Note: the PDK is modified. The flow below ran on ASAP7 with modified .lib files, in which the cells' delays, pin capacitances and power were randomly rescaled. The results are therefore not those of the original ASAP7. The other PDK files (.lef, .gds, wire RC) are unchanged.

### src/rtl/wordle_pkg.sv
// rtl/wordle_pkg.sv - shared row-format constants, state encoding and slot helper
package wordle_pkg;

  localparam int ROW_W    = 35;
  localparam int SLOT_W   = 7;
  localparam int WORD_LEN = 5;

  localparam logic [4:0] LTR_BLANK = 5'd0;
  localparam logic [4:0] LTR_A     = 5'd1;
  localparam logic [4:0] LTR_Z     = 5'd26;

  localparam logic [2:0] CNT_FULL = 3'(WORD_LEN);

  typedef enum logic [1:0] {
    ST_ENTRY  = 2'd0,
    ST_COMMIT = 2'd1,
    ST_DONE   = 2'd2
  } state_e;

  // Bit offset of slot s inside a row.
  function automatic logic [5:0] slot_off(input logic [2:0] s);
    return 6'(s) * 6'(SLOT_W);
  endfunction

endpackage

### src/rtl/row_all_green.sv
// rtl/row_all_green.sv - flags a row whose five green bits are all set
module row_all_green
  import wordle_pkg::*;
(
  input  logic [ROW_W-1:0] row_i,
  output logic             all_green_o
);

  always_comb begin
    all_green_o = 1'b1;
    for (int s = 0; s < WORD_LEN; s++) begin
      all_green_o = all_green_o & row_i[s*SLOT_W + 5];
    end
  end

endmodule

### src/rtl/guess_row_builder.sv
// rtl/guess_row_builder.sv - builds guess rows from key events and hands them to the scorer
// Optional win detection: GUESS_ROW_WIN_DETECT_EN
module guess_row_builder
  import wordle_pkg::*;
#(
  parameter int MAX_GUESSES = 6
) (
  input  logic             clk,
  input  logic             rst,
  input  logic             key_valid,
  input  logic [4:0]       key_code,
  input  logic             key_bksp,
  input  logic             key_enter,
  output logic [ROW_W-1:0] row_out,
  output logic             row_valid,
  input  logic             row_ready,
  output logic [2:0]       row_index,
  output logic [2:0]       letter_count,
  output logic             bad_enter,
  output logic             game_over
`ifdef GUESS_ROW_WIN_DETECT_EN
  ,
  input  logic [ROW_W-1:0] scored_row,
  input  logic             scored_valid,
  output logic             win
`endif
);

  localparam logic [2:0] LAST_IDX = 3'(MAX_GUESSES - 1);

  state_e            state_q, state_d;
  logic [ROW_W-1:0]  row_q, row_d;
  logic [2:0]        cnt_q, cnt_d;
  logic [2:0]        idx_q, idx_d;
  logic              bad_q, bad_d;
  logic              go_q, go_d;
  logic [2:0]        slot_add, slot_del;
  logic              letter_ok;

  // First typed letter lands in slot 4, so slots fill from the top down.
  assign slot_add  = 3'd4 - cnt_q;
  assign slot_del  = 3'd5 - cnt_q;
  assign letter_ok = (key_code >= LTR_A) && (key_code <= LTR_Z);

`ifdef GUESS_ROW_WIN_DETECT_EN
  logic win_q, win_d;
  logic all_green;

  row_all_green u_all_green (
    .row_i       (scored_row),
    .all_green_o (all_green)
  );
`endif

  always_comb begin
    state_d = state_q;
    row_d   = row_q;
    cnt_d   = cnt_q;
    idx_d   = idx_q;
    bad_d   = 1'b0;
    go_d    = go_q;
`ifdef GUESS_ROW_WIN_DETECT_EN
    win_d   = win_q;
`endif
    case (state_q)
      ST_ENTRY: begin
        if (key_valid) begin
          if (key_enter) begin
            if (cnt_q == CNT_FULL) state_d = ST_COMMIT;
            else                   bad_d   = 1'b1;
          end else if (key_bksp) begin
            if (cnt_q != 3'd0) begin
              cnt_d = cnt_q - 3'd1;
              row_d[slot_off(slot_del) +: SLOT_W] = '0;
            end
          end else if (letter_ok && (cnt_q < CNT_FULL)) begin
            cnt_d = cnt_q + 3'd1;
            row_d[slot_off(slot_add) +: SLOT_W] = {2'b00, key_code};
          end
        end
      end
      ST_COMMIT: begin
        if (row_ready) begin
          row_d = '0;
          cnt_d = 3'd0;
          if (idx_q == LAST_IDX) begin
            go_d    = 1'b1;
            state_d = ST_DONE;
          end else begin
            idx_d   = idx_q + 3'd1;
            state_d = ST_ENTRY;
          end
        end
      end
      default: begin
      end
    endcase
`ifdef GUESS_ROW_WIN_DETECT_EN
    // A winning score overrides whatever the key path decided this cycle.
    if (scored_valid && all_green) begin
      win_d   = 1'b1;
      go_d    = 1'b1;
      state_d = ST_DONE;
    end
`endif
  end

  always_ff @(posedge clk) begin
    if (rst) begin
      state_q <= ST_ENTRY;
      row_q   <= '0;
      cnt_q   <= 3'd0;
      idx_q   <= 3'd0;
      bad_q   <= 1'b0;
      go_q    <= 1'b0;
`ifdef GUESS_ROW_WIN_DETECT_EN
      win_q   <= 1'b0;
`endif
    end else begin
      state_q <= state_d;
      row_q   <= row_d;
      cnt_q   <= cnt_d;
      idx_q   <= idx_d;
      bad_q   <= bad_d;
      go_q    <= go_d;
`ifdef GUESS_ROW_WIN_DETECT_EN
      win_q   <= win_d;
`endif
    end
  end

  assign row_out      = row_q;
  assign row_valid    = (state_q == ST_COMMIT);
  assign row_index    = idx_q;
  assign letter_count = cnt_q;
  assign bad_enter    = bad_q;
  assign game_over    = go_q;
`ifdef GUESS_ROW_WIN_DETECT_EN
  assign win          = win_q;
`endif

endmodule

### config.mk
export PLATFORM = asap7
export DESIGN_NAME = guess_row_builder
export DESIGN_NICKNAME = d
export VERILOG_FILES = /design/src/rtl/wordle_pkg.sv /design/src/rtl/row_all_green.sv /design/src/rtl/guess_row_builder.sv
export SDC_FILE = /design/constraint.sdc
export NUM_CORES = 1
export LEC_CHECK = 0
export BUFFER_PORTS_ARGS = -buffer_cell BUFx2_ASAP7_75t_R
export CORE_ASPECT_RATIO = 0.7
export CORE_UTILIZATION = 36
export CORNER = TC
export DETAILED_ROUTE_END_ITERATION = 6
export GPL_TIMING_DRIVEN = 1
export PLACE_DENSITY = 0.67
export SLEW_MARGIN = 20
export SYNTH_ARGS = -nofsm -noshare
export SYNTH_HDL_FRONTEND = slang
export SYNTH_SLANG_ARGS = --single-unit
export TC_NLDM_LIB_FILES = /design/modified/asap7sc7p5t_AO_RVT_TT_nldm_211120.lib /design/modified/asap7sc7p5t_INVBUF_RVT_TT_nldm_220122.lib /design/modified/asap7sc7p5t_OA_RVT_TT_nldm_211120.lib /design/modified/asap7sc7p5t_SIMPLE_RVT_TT_nldm_211120.lib /design/modified/asap7sc7p5t_SEQ_RVT_TT_nldm_220123.lib
### constraint.sdc
# times in ps, capacitances in fF
create_clock -name clk -period 580 [get_ports clk]
set_input_delay 87 -clock clk [delete_from_list [all_inputs] [get_ports clk]]
set_output_delay 87 -clock clk [all_outputs]
set_load 1 [all_outputs]
### asap7_excerpts/config.mk
# Some lines of asap7/config.mk
# A value set with ?= is a default, which the design's own settings replace.
export DONT_USE_CELLS          = *x1p*_ASAP7* *xp*_ASAP7*
export DONT_USE_CELLS          += SDF* ICG*
export IO_PLACER_H             ?= M4
export IO_PLACER_V             ?= M5
export MIN_ROUTING_LAYER       ?= M2
export MIN_CLK_ROUTING_LAYER   ?= M4
export MAX_ROUTING_LAYER       ?= M7
### asap7_excerpts/tech.lef
# Some lines of asap7/lef/asap7_tech_1x_201209.lef
LAYER M1
  TYPE ROUTING ;
  DIRECTION VERTICAL ;
  PITCH 0.036 ;
  WIDTH 0.018 ;
END M1
LAYER M2
  TYPE ROUTING ;
  DIRECTION HORIZONTAL ;
  WIDTH 0.018 ;
  PITCH 0.045 0.036 ;
END M2
LAYER M3
  TYPE ROUTING ;
  DIRECTION VERTICAL ;
  PITCH 0.036 ;
  WIDTH 0.018 ;
END M3
LAYER M4
  TYPE ROUTING ;
  DIRECTION HORIZONTAL ;
  PITCH 0.048 ;
  WIDTH 0.024 ;
END M4
LAYER M5
  TYPE ROUTING ;
  DIRECTION VERTICAL ;
  PITCH 0.048 ;
  WIDTH 0.024 ;
END M5
LAYER M6
  TYPE ROUTING ;
  DIRECTION HORIZONTAL ;
  PITCH 0.064 ;
  WIDTH 0.032 ;
END M6
LAYER M7
  TYPE ROUTING ;
  DIRECTION VERTICAL ;
  PITCH 0.064 ;
  WIDTH 0.032 ;
  TYPE ROUTING ;
  DIRECTION VERTICAL ;
END M7
# Some lines of asap7/lef/asap7sc7p5t_28_R_1x_220121a.lef
SITE asap7sc7p5t
  CLASS CORE ;
  SIZE 0.054 BY 0.270 ;
END asap7sc7p5t
### asap7_excerpts/setRC.tcl
# Some lines of asap7/setRC.tcl
# kohm/um and fF/um, for estimates until the routed wires are extracted.
set_layer_rc -layer M2 -resistance 4.62311E-02 -capacitance 1.84542E-01
set_layer_rc -layer M3 -resistance 3.63251E-02 -capacitance 1.53955E-01
set_layer_rc -layer M4 -resistance 2.03083E-02 -capacitance 1.89434E-01
set_layer_rc -layer M5 -resistance 1.93005E-02 -capacitance 1.71593E-01
set_layer_rc -layer M6 -resistance 1.18619E-02 -capacitance 1.76146E-01
set_layer_rc -layer M7 -resistance 1.25311E-02 -capacitance 1.47030E-01
set_wire_rc -signal -resistance 3.23151E-02 -capacitance 1.73323E-01
set_wire_rc -clock -resistance 5.13971E-02 -capacitance 1.44549E-01
### asap7_excerpts/modified/cells.lib
/* Modified .lib (not the original ASAP7 values) */
/* An excerpt, not the whole library; the values are the modified ones that the flow read. Cells:
   for some kinds of gate, the type with the most instances after synthesis of the first run. Some
   cells of the worst setup path after synthesis of the first run are included. Some of that path's
   arcs have their delay table, with only the index points near the path's slews and loads. Of an
   arc's conditions, only those that set its delay on the path are kept. Further tables are
   examples, with their first few index points only. Units and nominal conditions, the same in each
   file, are given once. Other cells, attributes and tables are omitted. */
/* /design/modified/asap7sc7p5t_AO_RVT_TT_nldm_211120.lib (modified) */
library (asap7sc7p5t_AO_RVT_TT_nldm_211120) {
  delay_model : table_lookup;
  capacitive_load_unit (1,ff);
  leakage_power_unit : "1pW";
  time_unit : "1ps";
  voltage_unit : "1V";
  nom_voltage : 0.7;
  lu_table_template (delay_template_7x7_x1) {
    variable_1 : input_net_transition;
    variable_2 : total_output_net_capacitance;
  }
  power_lut_template (power_template_7x7_x1) {
    variable_1 : input_transition_time;
    variable_2 : total_output_net_capacitance;
  }
  cell (AO21x1_ASAP7_75t_R) {
    area : 0.08748;
    leakage_power () {
      value : 185.639;
    }
    pin (Y) {
      direction : output;
      function : "(A1 * A2) + (B)";
      internal_power () {
        related_pin : "B";
        when : "(!A1 * !A2)";
        rise_power (power_template_7x7_x1) {
          index_1 ("5, 10, 20");
          index_2 ("0.72, 1.44, 2.88");
          values ( \
            "0.108147, 0.112485, 0.116036", \
            "0.103696, 0.107789, 0.11147", \
            "0.0993345, 0.102784, 0.10743" \
          );
        }
      }
    }
    pin (A1) {
      direction : input;
      capacitance : 0.639429;
      rise_capacitance : 0.639429;
      fall_capacitance : 0.629601;
    }
    pin (A2) {
      direction : input;
      capacitance : 0.655523;
      rise_capacitance : 0.655523;
      fall_capacitance : 0.655051;
    }
    pin (B) {
      direction : input;
      capacitance : 0.656348;
      rise_capacitance : 0.649186;
      fall_capacitance : 0.656348;
    }
  }
  cell (AO221x1_ASAP7_75t_R) {
    area : 0.1458;
    pin (Y) {
      direction : output;
      function : "(A1 * A2) + (B1 * B2) + (C)";
      timing () {
        related_pin : "B1";
        timing_sense : positive_unate;
        timing_type : combinational;
        when : "(A1 * !A2 * B2 * !C)";
        cell_fall (delay_template_7x7_x1) {
          index_1 ("10, 20");
          index_2 ("0.72, 1.44");
          values ( \
            "37.7061, 42.5053", \
            "41.2766, 46.0704" \
          );
        }
      }
    }
    pin (A1) {
      direction : input;
      capacitance : 0.542696;
      rise_capacitance : 0.534659;
      fall_capacitance : 0.542696;
    }
    pin (A2) {
      direction : input;
      capacitance : 0.503247;
      rise_capacitance : 0.500701;
      fall_capacitance : 0.503247;
    }
    pin (B1) {
      direction : input;
      capacitance : 0.595511;
      rise_capacitance : 0.595292;
      fall_capacitance : 0.595511;
    }
    pin (B2) {
      direction : input;
      capacitance : 0.557697;
      rise_capacitance : 0.557697;
      fall_capacitance : 0.551316;
    }
    pin (C) {
      direction : input;
      capacitance : 0.553907;
      rise_capacitance : 0.54654;
      fall_capacitance : 0.553907;
    }
  }
}
/* /design/modified/asap7sc7p5t_INVBUF_RVT_TT_nldm_220122.lib (modified) */
library (asap7sc7p5t_INVBUF_RVT_TT_nldm_211120) {
  lu_table_template (delay_template_7x7_x1) {
    variable_1 : input_net_transition;
    variable_2 : total_output_net_capacitance;
  }
  cell (BUFx2_ASAP7_75t_R) {
    area : 0.0729;
    leakage_power () {
      value : 193.725;
    }
    pin (Y) {
      direction : output;
      function : "A";
    }
    pin (A) {
      direction : input;
      capacitance : 0.518251;
      rise_capacitance : 0.518251;
      fall_capacitance : 0.518203;
    }
  }
  cell (BUFx6f_ASAP7_75t_R) {
    area : 0.1458;
    pin (Y) {
      direction : output;
      function : "A";
      timing () {
        related_pin : "A";
        timing_sense : positive_unate;
        timing_type : combinational;
        cell_fall (delay_template_7x7_x1) {
          index_1 ("20, 40");
          index_2 ("2.88, 5.76, 11.52");
          values ( \
            "26.5755, 29.3486, 34.0584", \
            "34.0921, 37.0029, 41.8762" \
          );
        }
      }
    }
    pin (A) {
      direction : input;
      capacitance : 1.16678;
      rise_capacitance : 1.16564;
      fall_capacitance : 1.16678;
    }
  }
  cell (INVx1_ASAP7_75t_R) {
    area : 0.04374;
    leakage_power () {
      value : 93.6206;
    }
    pin (Y) {
      direction : output;
      function : "!A";
    }
    pin (A) {
      direction : input;
      capacitance : 0.725316;
      rise_capacitance : 0.725316;
      fall_capacitance : 0.724987;
    }
  }
  cell (INVx3_ASAP7_75t_R) {
    area : 0.0729;
    pin (Y) {
      direction : output;
      function : "!A";
      timing () {
        related_pin : "A";
        timing_sense : negative_unate;
        timing_type : combinational;
        cell_rise (delay_template_7x7_x1) {
          index_1 ("20, 40, 80");
          index_2 ("1.44, 2.88");
          values ( \
            "18.5182, 23.9651", \
            "24.6451, 32.4567", \
            "33.0876, 43.8839" \
          );
        }
      }
    }
    pin (A) {
      direction : input;
      capacitance : 2.06723;
      rise_capacitance : 2.06592;
      fall_capacitance : 2.06723;
    }
  }
}
/* /design/modified/asap7sc7p5t_OA_RVT_TT_nldm_211120.lib (modified) */
library (asap7sc7p5t_OA_RVT_TT_nldm_211120) {
  lu_table_template (delay_template_7x7_x1) {
    variable_1 : input_net_transition;
    variable_2 : total_output_net_capacitance;
  }
  cell (OA21x2_ASAP7_75t_R) {
    area : 0.10206;
    leakage_power () {
      value : 282.737;
    }
    pin (Y) {
      direction : output;
      function : "(A1 * B) + (A2 * B)";
    }
    pin (A1) {
      direction : input;
      capacitance : 0.610152;
      rise_capacitance : 0.601859;
      fall_capacitance : 0.610152;
    }
    pin (A2) {
      direction : input;
      capacitance : 0.64338;
      rise_capacitance : 0.642316;
      fall_capacitance : 0.64338;
    }
    pin (B) {
      direction : input;
      capacitance : 0.629919;
      rise_capacitance : 0.629919;
      fall_capacitance : 0.621622;
    }
  }
  cell (OA33x2_ASAP7_75t_R) {
    area : 0.1458;
    pin (Y) {
      direction : output;
      function : "(A1 * B1) + (A1 * B2) + (A1 * B3) + (A2 * B1) + (A2 * B2) + (A2 * B3) + (A3 * B1) + (A3 * B2) + (A3 * B3)";
      timing () {
        related_pin : "A3";
        timing_sense : positive_unate;
        timing_type : combinational;
        when : "(!A1 * !A2 * B1 * B2 * !B3)";
        cell_fall (delay_template_7x7_x1) {
          index_1 ("20, 40, 80");
          index_2 ("1.44, 2.88");
          values ( \
            "46.748, 51.5924", \
            "53.4168, 58.2496", \
            "65.9321, 70.8884" \
          );
        }
      }
    }
    pin (A1) {
      direction : input;
      capacitance : 0.567328;
      rise_capacitance : 0.566128;
      fall_capacitance : 0.567328;
    }
    pin (A2) {
      direction : input;
      capacitance : 0.534413;
      rise_capacitance : 0.534228;
      fall_capacitance : 0.534413;
    }
    pin (A3) {
      direction : input;
      capacitance : 0.605485;
      rise_capacitance : 0.605485;
      fall_capacitance : 0.596557;
    }
    pin (B1) {
      direction : input;
      capacitance : 0.603748;
      rise_capacitance : 0.596424;
      fall_capacitance : 0.603748;
    }
    pin (B2) {
      direction : input;
      capacitance : 0.582425;
      rise_capacitance : 0.57544;
      fall_capacitance : 0.582425;
    }
    pin (B3) {
      direction : input;
      capacitance : 0.643575;
      rise_capacitance : 0.643575;
      fall_capacitance : 0.643563;
    }
  }
}
/* /design/modified/asap7sc7p5t_SIMPLE_RVT_TT_nldm_211120.lib (modified) */
library (asap7sc7p5t_SIMPLE_RVT_TT_nldm_211120) {
  lu_table_template (delay_template_7x7_x1) {
    variable_1 : input_net_transition;
    variable_2 : total_output_net_capacitance;
  }
  power_lut_template (power_template_7x7_x1) {
    variable_1 : input_transition_time;
    variable_2 : total_output_net_capacitance;
  }
  cell (AND3x1_ASAP7_75t_R) {
    area : 0.08748;
    leakage_power () {
      value : 170.284;
    }
    pin (Y) {
      direction : output;
      function : "(A * B * C)";
      timing () {
        related_pin : "A";
        timing_sense : positive_unate;
        timing_type : combinational;
        cell_rise (delay_template_7x7_x1) {
          index_1 ("5, 10, 20");
          index_2 ("0.72, 1.44");
          values ( \
            "33.7309, 39.5558", \
            "35.7265, 41.6242", \
            "40.1403, 45.8684" \
          );
        }
      }
      internal_power () {
        related_pin : "C";
        rise_power (power_template_7x7_x1) {
          index_1 ("5, 10");
          index_2 ("0.72, 1.44");
          values ( \
            "0.0865348, 0.0903096", \
            "0.0836892, 0.087291" \
          );
        }
      }
    }
    pin (A) {
      direction : input;
      capacitance : 0.648731;
      rise_capacitance : 0.648012;
      fall_capacitance : 0.648731;
    }
    pin (B) {
      direction : input;
      capacitance : 0.608317;
      rise_capacitance : 0.608317;
      fall_capacitance : 0.595211;
    }
    pin (C) {
      direction : input;
      capacitance : 0.607519;
      rise_capacitance : 0.607519;
      fall_capacitance : 0.593205;
    }
  }
  cell (NAND3x1_ASAP7_75t_R) {
    area : 0.16038;
    leakage_power () {
      value : 232.802;
    }
    pin (Y) {
      direction : output;
      function : "(!A) + (!B) + (!C)";
      timing () {
        related_pin : "A";
        timing_sense : negative_unate;
        timing_type : combinational;
        cell_rise (delay_template_7x7_x1) {
          index_1 ("5, 10");
          index_2 ("0.72, 1.44");
          values ( \
            "11.0804, 14.7197", \
            "12.9485, 16.6085" \
          );
        }
      }
    }
    pin (A) {
      direction : input;
      capacitance : 1.46175;
      rise_capacitance : 1.46051;
      fall_capacitance : 1.46175;
    }
    pin (B) {
      direction : input;
      capacitance : 1.42417;
      rise_capacitance : 1.42417;
      fall_capacitance : 1.3641;
    }
    pin (C) {
      direction : input;
      capacitance : 1.36504;
      rise_capacitance : 1.36504;
      fall_capacitance : 1.2993;
    }
  }
  cell (NOR2x1_ASAP7_75t_R) {
    area : 0.08748;
    leakage_power () {
      value : 119.812;
    }
    pin (Y) {
      direction : output;
      function : "(!A * !B)";
      timing () {
        related_pin : "A";
        timing_sense : negative_unate;
        timing_type : combinational;
        cell_rise (delay_template_7x7_x1) {
          index_1 ("5, 10, 20");
          index_2 ("0.72, 1.44");
          values ( \
            "12.155, 15.8294", \
            "14.1242, 17.8276", \
            "17.2507, 21.3716" \
          );
        }
      }
    }
    pin (A) {
      direction : input;
      capacitance : 1.08147;
      rise_capacitance : 1.04084;
      fall_capacitance : 1.08147;
    }
    pin (B) {
      direction : input;
      capacitance : 1.09855;
      rise_capacitance : 1.09855;
      fall_capacitance : 1.09589;
    }
  }
  cell (OR3x1_ASAP7_75t_R) {
    area : 0.08748;
    leakage_power () {
      value : 140.277;
    }
    pin (Y) {
      direction : output;
      function : "(A) + (B) + (C)";
    }
    pin (A) {
      direction : input;
      capacitance : 0.721641;
      rise_capacitance : 0.721641;
      fall_capacitance : 0.719083;
    }
    pin (B) {
      direction : input;
      capacitance : 0.674736;
      rise_capacitance : 0.660926;
      fall_capacitance : 0.674736;
    }
    pin (C) {
      direction : input;
      capacitance : 0.675085;
      rise_capacitance : 0.659987;
      fall_capacitance : 0.675085;
    }
  }
  cell (OR5x1_ASAP7_75t_R) {
    area : 0.11664;
    pin (Y) {
      direction : output;
      function : "(A) + (B) + (C) + (D) + (E)";
      timing () {
        related_pin : "A";
        timing_sense : positive_unate;
        timing_type : combinational;
        cell_fall (delay_template_7x7_x1) {
          index_1 ("10, 20, 40, 80");
          index_2 ("0.72, 1.44");
          values ( \
            "57.5207, 64.4618", \
            "60.6893, 67.6404", \
            "68.9487, 75.6397", \
            "82.7389, 89.8419" \
          );
        }
      }
    }
    pin (A) {
      direction : input;
      capacitance : 0.630326;
      rise_capacitance : 0.630326;
      fall_capacitance : 0.628662;
    }
    pin (B) {
      direction : input;
      capacitance : 0.572994;
      rise_capacitance : 0.55895;
      fall_capacitance : 0.572994;
    }
    pin (C) {
      direction : input;
      capacitance : 0.570967;
      rise_capacitance : 0.556521;
      fall_capacitance : 0.570967;
    }
    pin (D) {
      direction : input;
      capacitance : 0.571736;
      rise_capacitance : 0.55759;
      fall_capacitance : 0.571736;
    }
    pin (E) {
      direction : input;
      capacitance : 0.617252;
      rise_capacitance : 0.602081;
      fall_capacitance : 0.617252;
    }
  }
  cell (TIELOx1_ASAP7_75t_R) {
    area : 0.04374;
    leakage_power () {
      value : 1.6887;
    }
    pin (L) {
      direction : output;
      function : "0";
    }
  }
  cell (XOR2x2_ASAP7_75t_R) {
    area : 0.16038;
    leakage_power () {
      value : 500.127;
    }
    pin (Y) {
      direction : output;
      function : "(A * !B) + (!A * B)";
      timing () {
        related_pin : "A";
        timing_sense : positive_unate;
        timing_type : combinational;
        when : "!B";
        cell_rise (delay_template_7x7_x1) {
          index_1 ("5, 10, 20");
          index_2 ("1.44, 2.88");
          values ( \
            "30.0125, 35.1025", \
            "31.5842, 36.6707", \
            "34.4984, 39.5612" \
          );
        }
      }
    }
    pin (A) {
      direction : input;
      capacitance : 0.773503;
      rise_capacitance : 0.704883;
      fall_capacitance : 0.773503;
    }
    pin (B) {
      direction : input;
      capacitance : 0.816506;
      rise_capacitance : 0.816506;
      fall_capacitance : 0.810043;
    }
  }
}
/* /design/modified/asap7sc7p5t_SEQ_RVT_TT_nldm_220123.lib (modified) */
library (asap7sc7p5t_SEQ_RVT_TT_nldm_220123) {
  lu_table_template (delay_template_7x7) {
    variable_1 : input_net_transition;
    variable_2 : total_output_net_capacitance;
  }
  power_lut_template (passive_power_template_7x1) {
    variable_1 : input_transition_time;
  }
  cell (DFFHQNx1_ASAP7_75t_R) {
    area : 0.2916;
    leakage_power () {
      value : 349.2;
    }
    pin (QN) {
      direction : output;
      function : "IQN";
      timing () {
        related_pin : "CLK";
        timing_sense : non_unate;
        timing_type : rising_edge;
        cell_rise (delay_template_7x7) {
          index_1 ("5, 10, 20");
          index_2 ("0.72, 1.44");
          values ( \
            "60.0136, 66.2509", \
            "62.2225, 68.4668", \
            "66.3931, 72.6392" \
          );
        }
      }
    }
    pin (CLK) {
      direction : input;
      capacitance : 0.545946;
      rise_capacitance : 0.545637;
      fall_capacitance : 0.545946;
      internal_power () {
        when : "(!D * !QN)";
        fall_power (passive_power_template_7x1) {
          index_1 ("5, 10");
          values ( \
            "0.447593, 0.444916" \
          );
        }
      }
    }
    pin (D) {
      direction : input;
      capacitance : 0.642645;
      rise_capacitance : 0.642645;
      fall_capacitance : 0.639062;
    }
    ff (IQN,IQNN) {
      clocked_on : "CLK";
      next_state : "!D";
    }
  }
}
Results with the modified .lib:
# Use of the excerpt's cells after synthesis of the first run
[synth_cells_by_type] cell_type="AND3x1" n=43 total_area_um2=3.762
[synth_cells_by_type] cell_type="INVx1" n=37 total_area_um2=1.618
[synth_cells_by_type] cell_type="DFFHQNx1" n=35 total_area_um2=10.206
[synth_cells_by_type] cell_type="AO21x1" n=23 total_area_um2=2.012
[synth_cells_by_type] cell_type="BUFx2" n=16 total_area_um2=1.166
[synth_cells_by_type] cell_type="NOR2x1" n=13 total_area_um2=1.137
[synth_cells_by_type] cell_type="BUFx6f" n=5 total_area_um2=0.729
[synth_cells_by_type] cell_type="NAND3x1" n=4 total_area_um2=0.642
[synth_cells_by_type] cell_type="OA21x2" n=4 total_area_um2=0.408
[synth_cells_by_type] cell_type="OR3x1" n=3 total_area_um2=0.262
[synth_cells_by_type] cell_type="OR5x1" n=2 total_area_um2=0.233
[synth_cells_by_type] cell_type="XOR2x2" n=1 total_area_um2=0.160
[synth_cells_by_type] cell_type="AO221x1" n=1 total_area_um2=0.146
[synth_cells_by_type] cell_type="OA33x2" n=1 total_area_um2=0.146
[synth_cells_by_type] cell_type="INVx3" n=1 total_area_um2=0.073
[synth_cells_by_type] cell_type="TIELOx1" n=1 total_area_um2=0.044
[synth_cells_by_type] cell_type="types not in the excerpt (15)" n=55 total_area_um2=5.628
[synth_cells_by_type] cell_type="total" n=245 total_area_um2=28.373

# Cell delays on the worst setup path before layout of the first run
# Ideal clock, no wire load.
[synth_launch] kind="input port to flip-flop" port_arrival_ps=87.0
[synth_path_arcs] cell_type="BUFx3" pins="A->Y" edge_in_out="fall->fall" input_slew_ps=0.0 fanout=7 load_fF=5.34 arc_delay_ps=25.5 out_arrival_ps=112.5
[synth_path_arcs] cell_type="OR5x1" pins="A->Y" edge_in_out="fall->fall" input_slew_ps=20.7 fanout=1 load_fF=0.43 arc_delay_ps=58.2 out_arrival_ps=170.6
[synth_path_arcs] cell_type="OA211x2" pins="B->Y" edge_in_out="fall->fall" input_slew_ps=21.4 fanout=1 load_fF=0.60 arc_delay_ps=41.4 out_arrival_ps=212.0
[synth_path_arcs] cell_type="AO221x1" pins="B1->Y" edge_in_out="fall->fall" input_slew_ps=13.7 fanout=1 load_fF=1.17 arc_delay_ps=42.0 out_arrival_ps=254.0
[synth_path_arcs] cell_type="BUFx6f" pins="A->Y" edge_in_out="fall->fall" input_slew_ps=20.4 fanout=10 load_fF=9.69 arc_delay_ps=32.7 out_arrival_ps=286.7
[synth_path_arcs] cell_type="OA211x2" pins="B->Y" edge_in_out="fall->fall" input_slew_ps=19.7 fanout=6 load_fF=3.55 arc_delay_ps=49.2 out_arrival_ps=335.9
[synth_path_arcs] cell_type="OA33x2" pins="A3->Y" edge_in_out="fall->fall" input_slew_ps=24.5 fanout=1 load_fF=2.07 arc_delay_ps=50.4 out_arrival_ps=386.3
[synth_path_arcs] cell_type="INVx3" pins="A->Y" edge_in_out="fall->rise" input_slew_ps=20.8 fanout=1 load_fF=0.64 arc_delay_ps=15.7 out_arrival_ps=402.0
[synth_path_end] t_arrival_ps=402.0 required_ps=553.0 path_slack_ps=151.0

Results with the modified .lib:
==> results of run 1 <==
-- final cells by class --
class                           count  share of cell area
Inverter                           40              0.0564
Tie cell                           10              0.0136
Clock buffer                        7              0.0177
Sequential cell                    35               0.318
Multi-Input combinational cell    143               0.435
Timing Repair Buffer               47               0.108
Tap cell                           54              0.0491
Clock inverter                      1             0.00182
-- metrics by stage --
step / power (W) / area, µm²
2_1_floorplan: 0.0000761 / 28.8
3_3_place_gp: 0.0000769 / 31.4
3_5_place_dp: 0.0000771 / 31.4
4_1_cts: 0.000114 / 32.1
5_1_grt: 0.000117 / 32.1
6_report: 0.000113 / 32.1
-- metal layers --
metal,routed length [µm],vias up
M3,236,145
M5,31,0
M7,0,-
M4,65,38
M6,0,0
M2,256,1087
M1,-,879
-- Yosys cell counts --
cell,n,share of area
NAND2x1,4,0.012
AND4x1,14,0.050
NOR2x1,13,0.040
OA33x2,1,0.0051
AO21x2,10,0.036
INVx1,37,0.057
OA211x2,3,0.012
AO21x1,23,0.071
AOI211x1,1,0.0062
AOI21x1,5,0.021
AOI22x1,1,0.0051
AO221x1,1,0.0051
BUFx6f,5,0.026
NAND2x2,1,0.0051
OR4x1,2,0.0072
BUFx2,16,0.041
DFFHQNx1,35,0.36
INVx2,2,0.0041
AND2x2,4,0.012
BUFx3,4,0.012
OAI21x1,1,0.0041
OR2x2,2,0.0062
NAND3x1,4,0.023
INVx3,1,0.0026
OA21x2,4,0.014
TIELOx1,1,0.0015
BUFx4f,1,0.0041
XOR2x2,1,0.0057
OR3x1,3,0.0092
AND3x1,43,0.13
OR5x1,2,0.0082
-- final timing paths --
kind / start / endpoint / slack [ps] / cells past startpoint
min: row_ready / state_q[0] / 58 / 3
max reg2reg: state_q[0] / letter_count[2] / 93 / 7
min reg2reg: game_over / game_over / 74 / 1
max: state_q[0] / letter_count[2] / 93 / 7
-- power groups by stage --
stage	logic (W)	registers, W	clock network [W]
global placement	0.0000175	0.0000594	0
floorplan	0.0000175	0.0000586	0
CTS	0.0000177	0.0000568	0.0000392
finish	0.0000178	0.0000568	0.0000387
global route	0.0000187	0.0000568	0.0000415
detailed placement	0.0000177	0.0000594	0
-- logic make-up after synthesis --
family          Yosys count
flops                    35
buf+inv                  66
other cells               1
xor+xnor                  1
simple gates             92
compound gates           50
-- state kept, by name, indices dropped and copies added (netlist names) --
register      cells
bad_enter         1
row_out          25
letter_count      3
row_index         3
state_q           2
game_over         1
-- tightest hold or removal path, delay by kind of cell --
kind	cells	cell delay, ps
buffers and inverters	1	24
AO/OA/AOI/OAI	2	41
==> flow_metrics.env, run 1 <==
export IMPL_cp_arrival_ps=538
export IMPL_rows=27
export IMPL_finClkSkew_ps=5.17
export IMPL_core_area_um2=77.2
export IMPL_end_kind="register"
export IMPL_drt_initial_drc_count=24
export IMPL_synth_xor_area_frac=0.00565
export IMPL_synthSimpleGateAreaFrac=0.306
export IMPL_n_fill_cell=439
export IMPL_drive_gt1_frac=0.297
export IMPL_grt_pass1_wl_um=945
export IMPL_gr_total_overflow=0
export IMPL_cellLeakagePower_nw=47.5
export IMPL_final_common_cell="BUFx2"
export IMPL_cp_top_family="compound AO/OA/AOI/OAI gates"
export IMPL_finalWirelength_um=589
export IMPL_p_int_w=0.0000747
export IMPL_ant_nets=0
export IMPL_viasPerCell=6.38
export IMPL_diodes=0
export IMPL_final_cell_mix="BUFx2, AND3x1, INVx1, DFFHQNx1, AO21x1"
export IMPL_grt_pass1_vias=2018
export IMPL_slew_headroom=0.531
export IMPL_clkPwrFrac=0.342
export IMPL_cap_violations=0
export IMPL_whs_ps=58.0
export IMPL_clk_pin_slew_worst_paths_ps=43
export IMPL_irDropWorstVdd_mv=1.34
export IMPL_globalRoute_busiestLayer="M2"
export IMPL_p_sw_frac=0.340
export IMPL_htreeDepth=2
export IMPL_cp_slowest_cell="DFFHQNx1"
export IMPL_regArea_um2=10.2
export IMPL_initial_core_util=0.368
export IMPL_pin_count=55
export IMPL_place_congestion=0.535
export IMPL_die_w_um=12.6
export IMPL_drt_pass1_iterations=3
export IMPL_cts_resized=0
export IMPL_dpl_cell_count=329
export IMPL_die_area_um2=119
export IMPL_hpwlAfterDp_um=450
export IMPL_final_nets=293
export IMPL_port_buffers=44
export IMPL_worst_slew_pin_slew_ps=150
export IMPL_cts_hold_buf=0
export IMPL_multi_input_area_um2=14.0
export IMPL_dp_slack_ps=80.4
export IMPL_synth_area_um2=28.4
export IMPL_use_m4=0.0291
export IMPL_grt_max_degree=26
export IMPL_synth_yosys_warnings=1
export IMPL_post_drt_wl_per_cell_um=1.75
export IMPL_cts_buffer_depth=2
export IMPL_post_route_period_util=0.839
export IMPL_hold_class="in2reg"
export IMPL_slowest_delay_ps=102
export IMPL_finalCriticalPeriod_ps=487
export IMPL_syn2layout_area_growth_pct=13.1
export IMPL_setup_ws_ps=93.3
export IMPL_cts_tree="built"
export IMPL_critical_path_class="reg2reg"
export IMPL_ys_ff_latch=35
export IMPL_cp_max_fo=10
export IMPL_drv_slew=0
export IMPL_cts_buffers=5
export IMPL_netlist_cell_type_count=31
export IMPL_m2_usage=0.152
export IMPL_finalSetupViolations=0
export IMPL_root_buffer="BUFx2"
export IMPL_fmax_mhz=2050
export IMPL_die_h_um=9.43
export IMPL_synth_compound_area_share=0.180
export IMPL_vias=2149
export IMPL_status="finished, final reports clean"
export IMPL_cts_sinks=35
export IMPL_postCtsSetupBuffers=0
export IMPL_yosysSeqAreaShare=0.360
export IMPL_setup_tns_final_ps=0
export IMPL_synth_fa_ha_area_frac=0
export IMPL_p_per_area_nw_per_um2=3530
export IMPL_combinationalPowerShare=0.157
export IMPL_crit_path_start_kind="register"
export IMPL_required_ps=632
export IMPL_hold_violations=0
export IMPL_synth_comb_area_leader="simple AND/OR/NAND/NOR gates"
export IMPL_track_usage=0.0618
export IMPL_worstPathCellList="INVx1 > NAND2x1 > INVx2 > AO21x1 > OA211x2 > OA33x2 > INVx3"
export IMPL_grt_util_m3=0.100
export IMPL_crit_buf_inv=3
export IMPL_drc_errors=0
export IMPL_rsz0062_at_grt="false"
export IMPL_synth_area_per_cell_um2=0.116
export IMPL_postLayoutCoreUtil=0.416
export IMPL_insertion_delay_ps=68
export IMPL_switching_power_w=0.0000385
export IMPL_syn_inst=245
export IMPL_final_cells=337
export IMPL_p_seq_frac=0.501
Power figures use the tool's default switching activity.
==> run 2, diff against run 1 <==
PLACE_DENSITY = 0.69   (was 0.67)
clock period = 400 ps   (was 580 ps; I/O delays follow)
Results with the modified .lib:
==> flow_metrics.env, run 2 (same netlist as run 1, synthesis figures left out) <==
export IMPL_status="finished, final reports clean"
export IMPL_fin_area_um2=34.2
export IMPL_end_kind="register"
export IMPL_final_nets=313
export IMPL_cts_tree="built"
export IMPL_dp_slack_ps=-26.0
export IMPL_core_area_um2=77.2
export IMPL_track_usage=0.0609
export IMPL_finalCriticalPeriod_ps=392
export IMPL_hold_class="in2reg"
export IMPL_die_area_um2=119
export IMPL_worst_slew_pin_slew_ps=123
export IMPL_vias=2249
export IMPL_post_route_period_util=0.980
export IMPL_hpwlAfterDp_um=461
export IMPL_cts_hold_buf=0
export IMPL_place_congestion=0.570
export IMPL_whs_path_depth=3
export IMPL_place_area_um2=33.3
export IMPL_grt_pass1_vias=2119
export IMPL_clk_pin_slew_worst_paths_ps=44
export IMPL_r2r_worst_path_cells=7
export IMPL_setup_ws_ps=8.14
export IMPL_port_buffers=44
export IMPL_final_cells=357
export IMPL_ant_nets=0
export IMPL_pin_count=55
export IMPL_crit_path_start_kind="register"
export IMPL_cp_max_fo=5
export IMPL_drv_slew=0
export IMPL_slew_headroom=0.615
export IMPL_grt_max_degree=26
export IMPL_final_common_cell="BUFx2"
export IMPL_hold_violations=0
export IMPL_initial_core_util=0.368
export IMPL_viasPerCell=6.30
export IMPL_wl_m4_um=59
export IMPL_cts_sinks=35
export IMPL_finalSetupViolations=0
export IMPL_m2Wirelength_um=262
export IMPL_required_ps=450
export IMPL_rsz0062_at_grt="true"
export IMPL_dpl_cell_count=349
export IMPL_cp_arrival_ps=442
export IMPL_cts_buffers=5
export IMPL_critical_path_class="reg2reg"
export IMPL_drive_gt1_frac=0.350
export IMPL_htreeDepth=2
export IMPL_rows=27
export IMPL_grt_pass1_wl_um=937
export IMPL_die_h_um=9.43
export IMPL_drt_pass1_iterations=4
export IMPL_irDropWorstVdd_mv=1.70
export IMPL_insertion_delay_ps=67
export IMPL_cellLeakagePower_nw=52.7
export IMPL_post_drt_wl_per_cell_um=1.66
export IMPL_finClkSkew_ps=5.23
export IMPL_p_per_area_nw_per_um2=5150
export IMPL_syn2layout_area_growth_pct=20.5
export IMPL_die_w_um=12.6
export IMPL_m3_length_um=248
export IMPL_final_cell_mix="BUFx2, AND3x1, INVx1, DFFHQNx1, AO21x1"
export IMPL_largest_reg_flops=25
export IMPL_fmax_mhz=2550
export IMPL_cts_buffer_depth=2
export IMPL_cap_violations=0
export IMPL_diodes=0
export IMPL_root_buffer="BUFx2"
export IMPL_gr_total_overflow=0
export IMPL_finalWirelength_um=593
export IMPL_drt_initial_drc_count=66
export IMPL_drc_errors=0
export IMPL_postLayoutCoreUtil=0.443
run 2: cell count changes in the layout (fill, tap and decap cells not counted), sizes merged:
cell | previous run | this run
BUF | 54 | 75
INV | 41 | 40
run 2: worst paths after layout:
check / start / to / slack, ps
worst max-delay path: letter_count[0] / row_out[16] / 8
worst min-delay path: row_ready / state_q[0] / 28
worst max register to register: letter_count[0] / row_out[16] / 8
worst min register to register: game_over / game_over / 74
run 2: where the power goes:
| group | switching [W] | internal (W) |
|---|---|---|
| sequential | 0.000000595 | 0.0000809 |
| combinational | 0.0000194 | 0.0000119 |
| clock | 0.0000370 | 0.0000261 |
| total | 0.0000570 | 0.000119 |
run 2: metal layers:
metal,track usage,vias up,share of wire
M4,0.0275,34,0.099
M2,0.145,1156,0.44
M3,0.107,140,0.42
M6,0,0,0
M5,0.0185,0,0.039
M7,0,-,0
M1,-,919,-
run 2: worst max-delay path, stage by stage, from the launching register on:
cell	delay [ps]
DFFHQNx1	83
AND2x4	50
OA211x2	37
AO221x1	51
BUFx3	40
NAND3x1	38
AND3x1	48
AO21x1	26
run 2: metrics by stage:
step           hold WS (ps)  total power, W  TNS [ps]
2_1_floorplan          73.3        0.000111     -1.96
3_3_place_gp           75.4        0.000116      -533
4_1_cts                27.5        0.000176         0
6_report               28.4        0.000176         0
5_1_grt                27.1        0.000181     -2.53
3_5_place_dp           76.0        0.000116      -552
run 2: layout make-up:
cell class	count	area [µm²]
Tap cell	54	1.57
Tie cell	10	0.437
Fill cell	441	43.0
Clock buffer	8	0.758
Timing Repair Buffer	67	5.31
Multi-Input combinational cell	143	14.1
Sequential cell	35	10.2
Inverter	40	1.84
run 2: repair_timing:
item | in CTS | in global routing
setup buffers | 0 | 0
setup endpoints to repair | 0 | 15
resized for setup | 0 | 5
==> run 3, diff against run 2 <==
CORE_MARGIN = 3   (was unset)
Results with the modified .lib:
==> flow_metrics.env, run 3 (same netlist as run 1, synthesis figures left out) <==
export IMPL_worst_slew_pin_slew_ps=105
export IMPL_cts_sinks=35
export IMPL_cellLeakagePower_nw=52.4
export IMPL_regArea_um2=10.2
export IMPL_irDropWorstVdd_mv=1.86
export IMPL_n_fill_cell=414
export IMPL_status="finished, final reports clean"
export IMPL_cts_hold_buf=0
export IMPL_diodes=0
export IMPL_track_usage=0.0373
export IMPL_die_w_um=16.6
export IMPL_root_buffer="BUFx2"
export IMPL_syn2layout_area_growth_pct=19.9
export IMPL_final_common_cell="BUFx2"
export IMPL_cts_buffer_depth=2
export IMPL_p_per_area_nw_per_um2=4990
export IMPL_end_kind="register"
export IMPL_drv_slew=0
export IMPL_final_cells=355
export IMPL_port_buffers=44
export IMPL_finalWirelength_um=697
export IMPL_clk_pin_slew_worst_paths_ps=43
export IMPL_dpl_cell_count=347
export IMPL_drt_initial_drc_count=61
export IMPL_final_nets=313
export IMPL_rows=26
export IMPL_hpwlAfterDp_um=564
export IMPL_cts_tree="built"
export IMPL_drc_errors=0
export IMPL_slew_headroom=0.673
export IMPL_grt_pass1_wl_um=1070
export IMPL_insertion_delay_ps=67
export IMPL_place_area_um2=33.3
export IMPL_crit_path_start_kind="register"
export IMPL_finalCriticalPeriod_ps=386
export IMPL_hold_violations=0
export IMPL_place_congestion=0.547
export IMPL_drt_pass1_iterations=3
export IMPL_post_route_period_util=0.965
export IMPL_largest_reg_flops=25
export IMPL_cts_buffers=5
export IMPL_rsz0062_at_grt="false"
export IMPL_critical_path_class="reg2reg"
export IMPL_finalSetupViolations=0
export IMPL_htreeDepth=2
export IMPL_postCtsSetupBuffers=0
export IMPL_hold_class="in2reg"
export IMPL_fmax_mhz=2590
export IMPL_viasPerCell=6.16
export IMPL_vias=2186
export IMPL_gr_total_overflow=0
export IMPL_cp_arrival_ps=438
export IMPL_finClkSkew_ps=5.11
export IMPL_post_drt_wl_per_cell_um=1.96
export IMPL_initial_core_util=0.382
export IMPL_cap_violations=0
export IMPL_final_cell_mix="BUFx2, AND3x1, INVx1, DFFHQNx1, AO21x1"
export IMPL_cp_max_fo=6
export IMPL_die_h_um=13.4
export IMPL_grt_pass1_vias=2002
export IMPL_dp_slack_ps=-23.3
export IMPL_ant_nets=0
export IMPL_pin_count=55
export IMPL_core_area_um2=74.3
export IMPL_grt_max_degree=26
export IMPL_multi_input_area_um2=14.1
export IMPL_setup_ws_ps=14.0
export IMPL_die_area_um2=223
export IMPL_fin_area_um2=34.0
export IMPL_drive_gt1_frac=0.347
export IMPL_whs_ps=30.2
export IMPL_required_ps=452
[run 3: repair_timing]
item / 4_1_cts / 5_1_grt
setup endpoints to repair: 0 / 7
hold endpoints to repair: 0 / 0
resized for setup: 0 / 2
[run 3: cell type report]
class,count,share of cell area
Tap cell,52,0.0446
Sequential cell,35,0.300
Tie cell,10,0.0129
Clock inverter,1,0.00171
Inverter,40,0.0536
Clock buffer,7,0.0167
Multi-Input combinational cell,143,0.414
Timing Repair Buffer,67,0.157
[run 3: critical path: stages (launching register included)]
cell	delay (ps)
DFFHQNx1	87
AND2x4	50
OA211x2	37
AO221x1	46
BUFx3	38
NAND3x1	35
AND3x1	49
AO21x1	26
[run 3: per-layer routing]
layer / global-route usage / vias to the layer above / routed length [µm]
M4: 0.0272 / 41 / 98
M3: 0.0625 / 137 / 281
M1: - / 919 / -
M7: 0 / - / 0
M2: 0.0789 / 1087 / 270
M5: 0.0149 / 2 / 46
M6: 0 / 0 / 0
[run 3: per-stage QoR]
stage / total power (W) / setup TNS, ps / util
final: 0.000170 / 0 / 0.458
after global routing: 0.000175 / 0 / 0.458
after CTS: 0.000169 / 0 / 0.456
after detailed placement: 0.000117 / -430 / 0.448
after global placement: 0.000116 / -415 / 0.448
after floorplan: 0.000111 / -1.96 / -
[run 3: worst paths after layout]
kind                   start  cells after the start  slack, ps     endpoint
max reg2reg  letter_count[1]                      7         14  row_out[16]
min                row_ready                      3         30   state_q[0]
min reg2reg        game_over                      1         74    game_over
max          letter_count[1]                      7         14  row_out[16]
[run 3: power by group]
group / internal, W / switching (W)
clock: 0.0000191 / 0.0000374
combinational: 0.0000122 / 0.0000196
sequential: 0.0000809 / 0.000000530
total: 0.000112 / 0.0000576
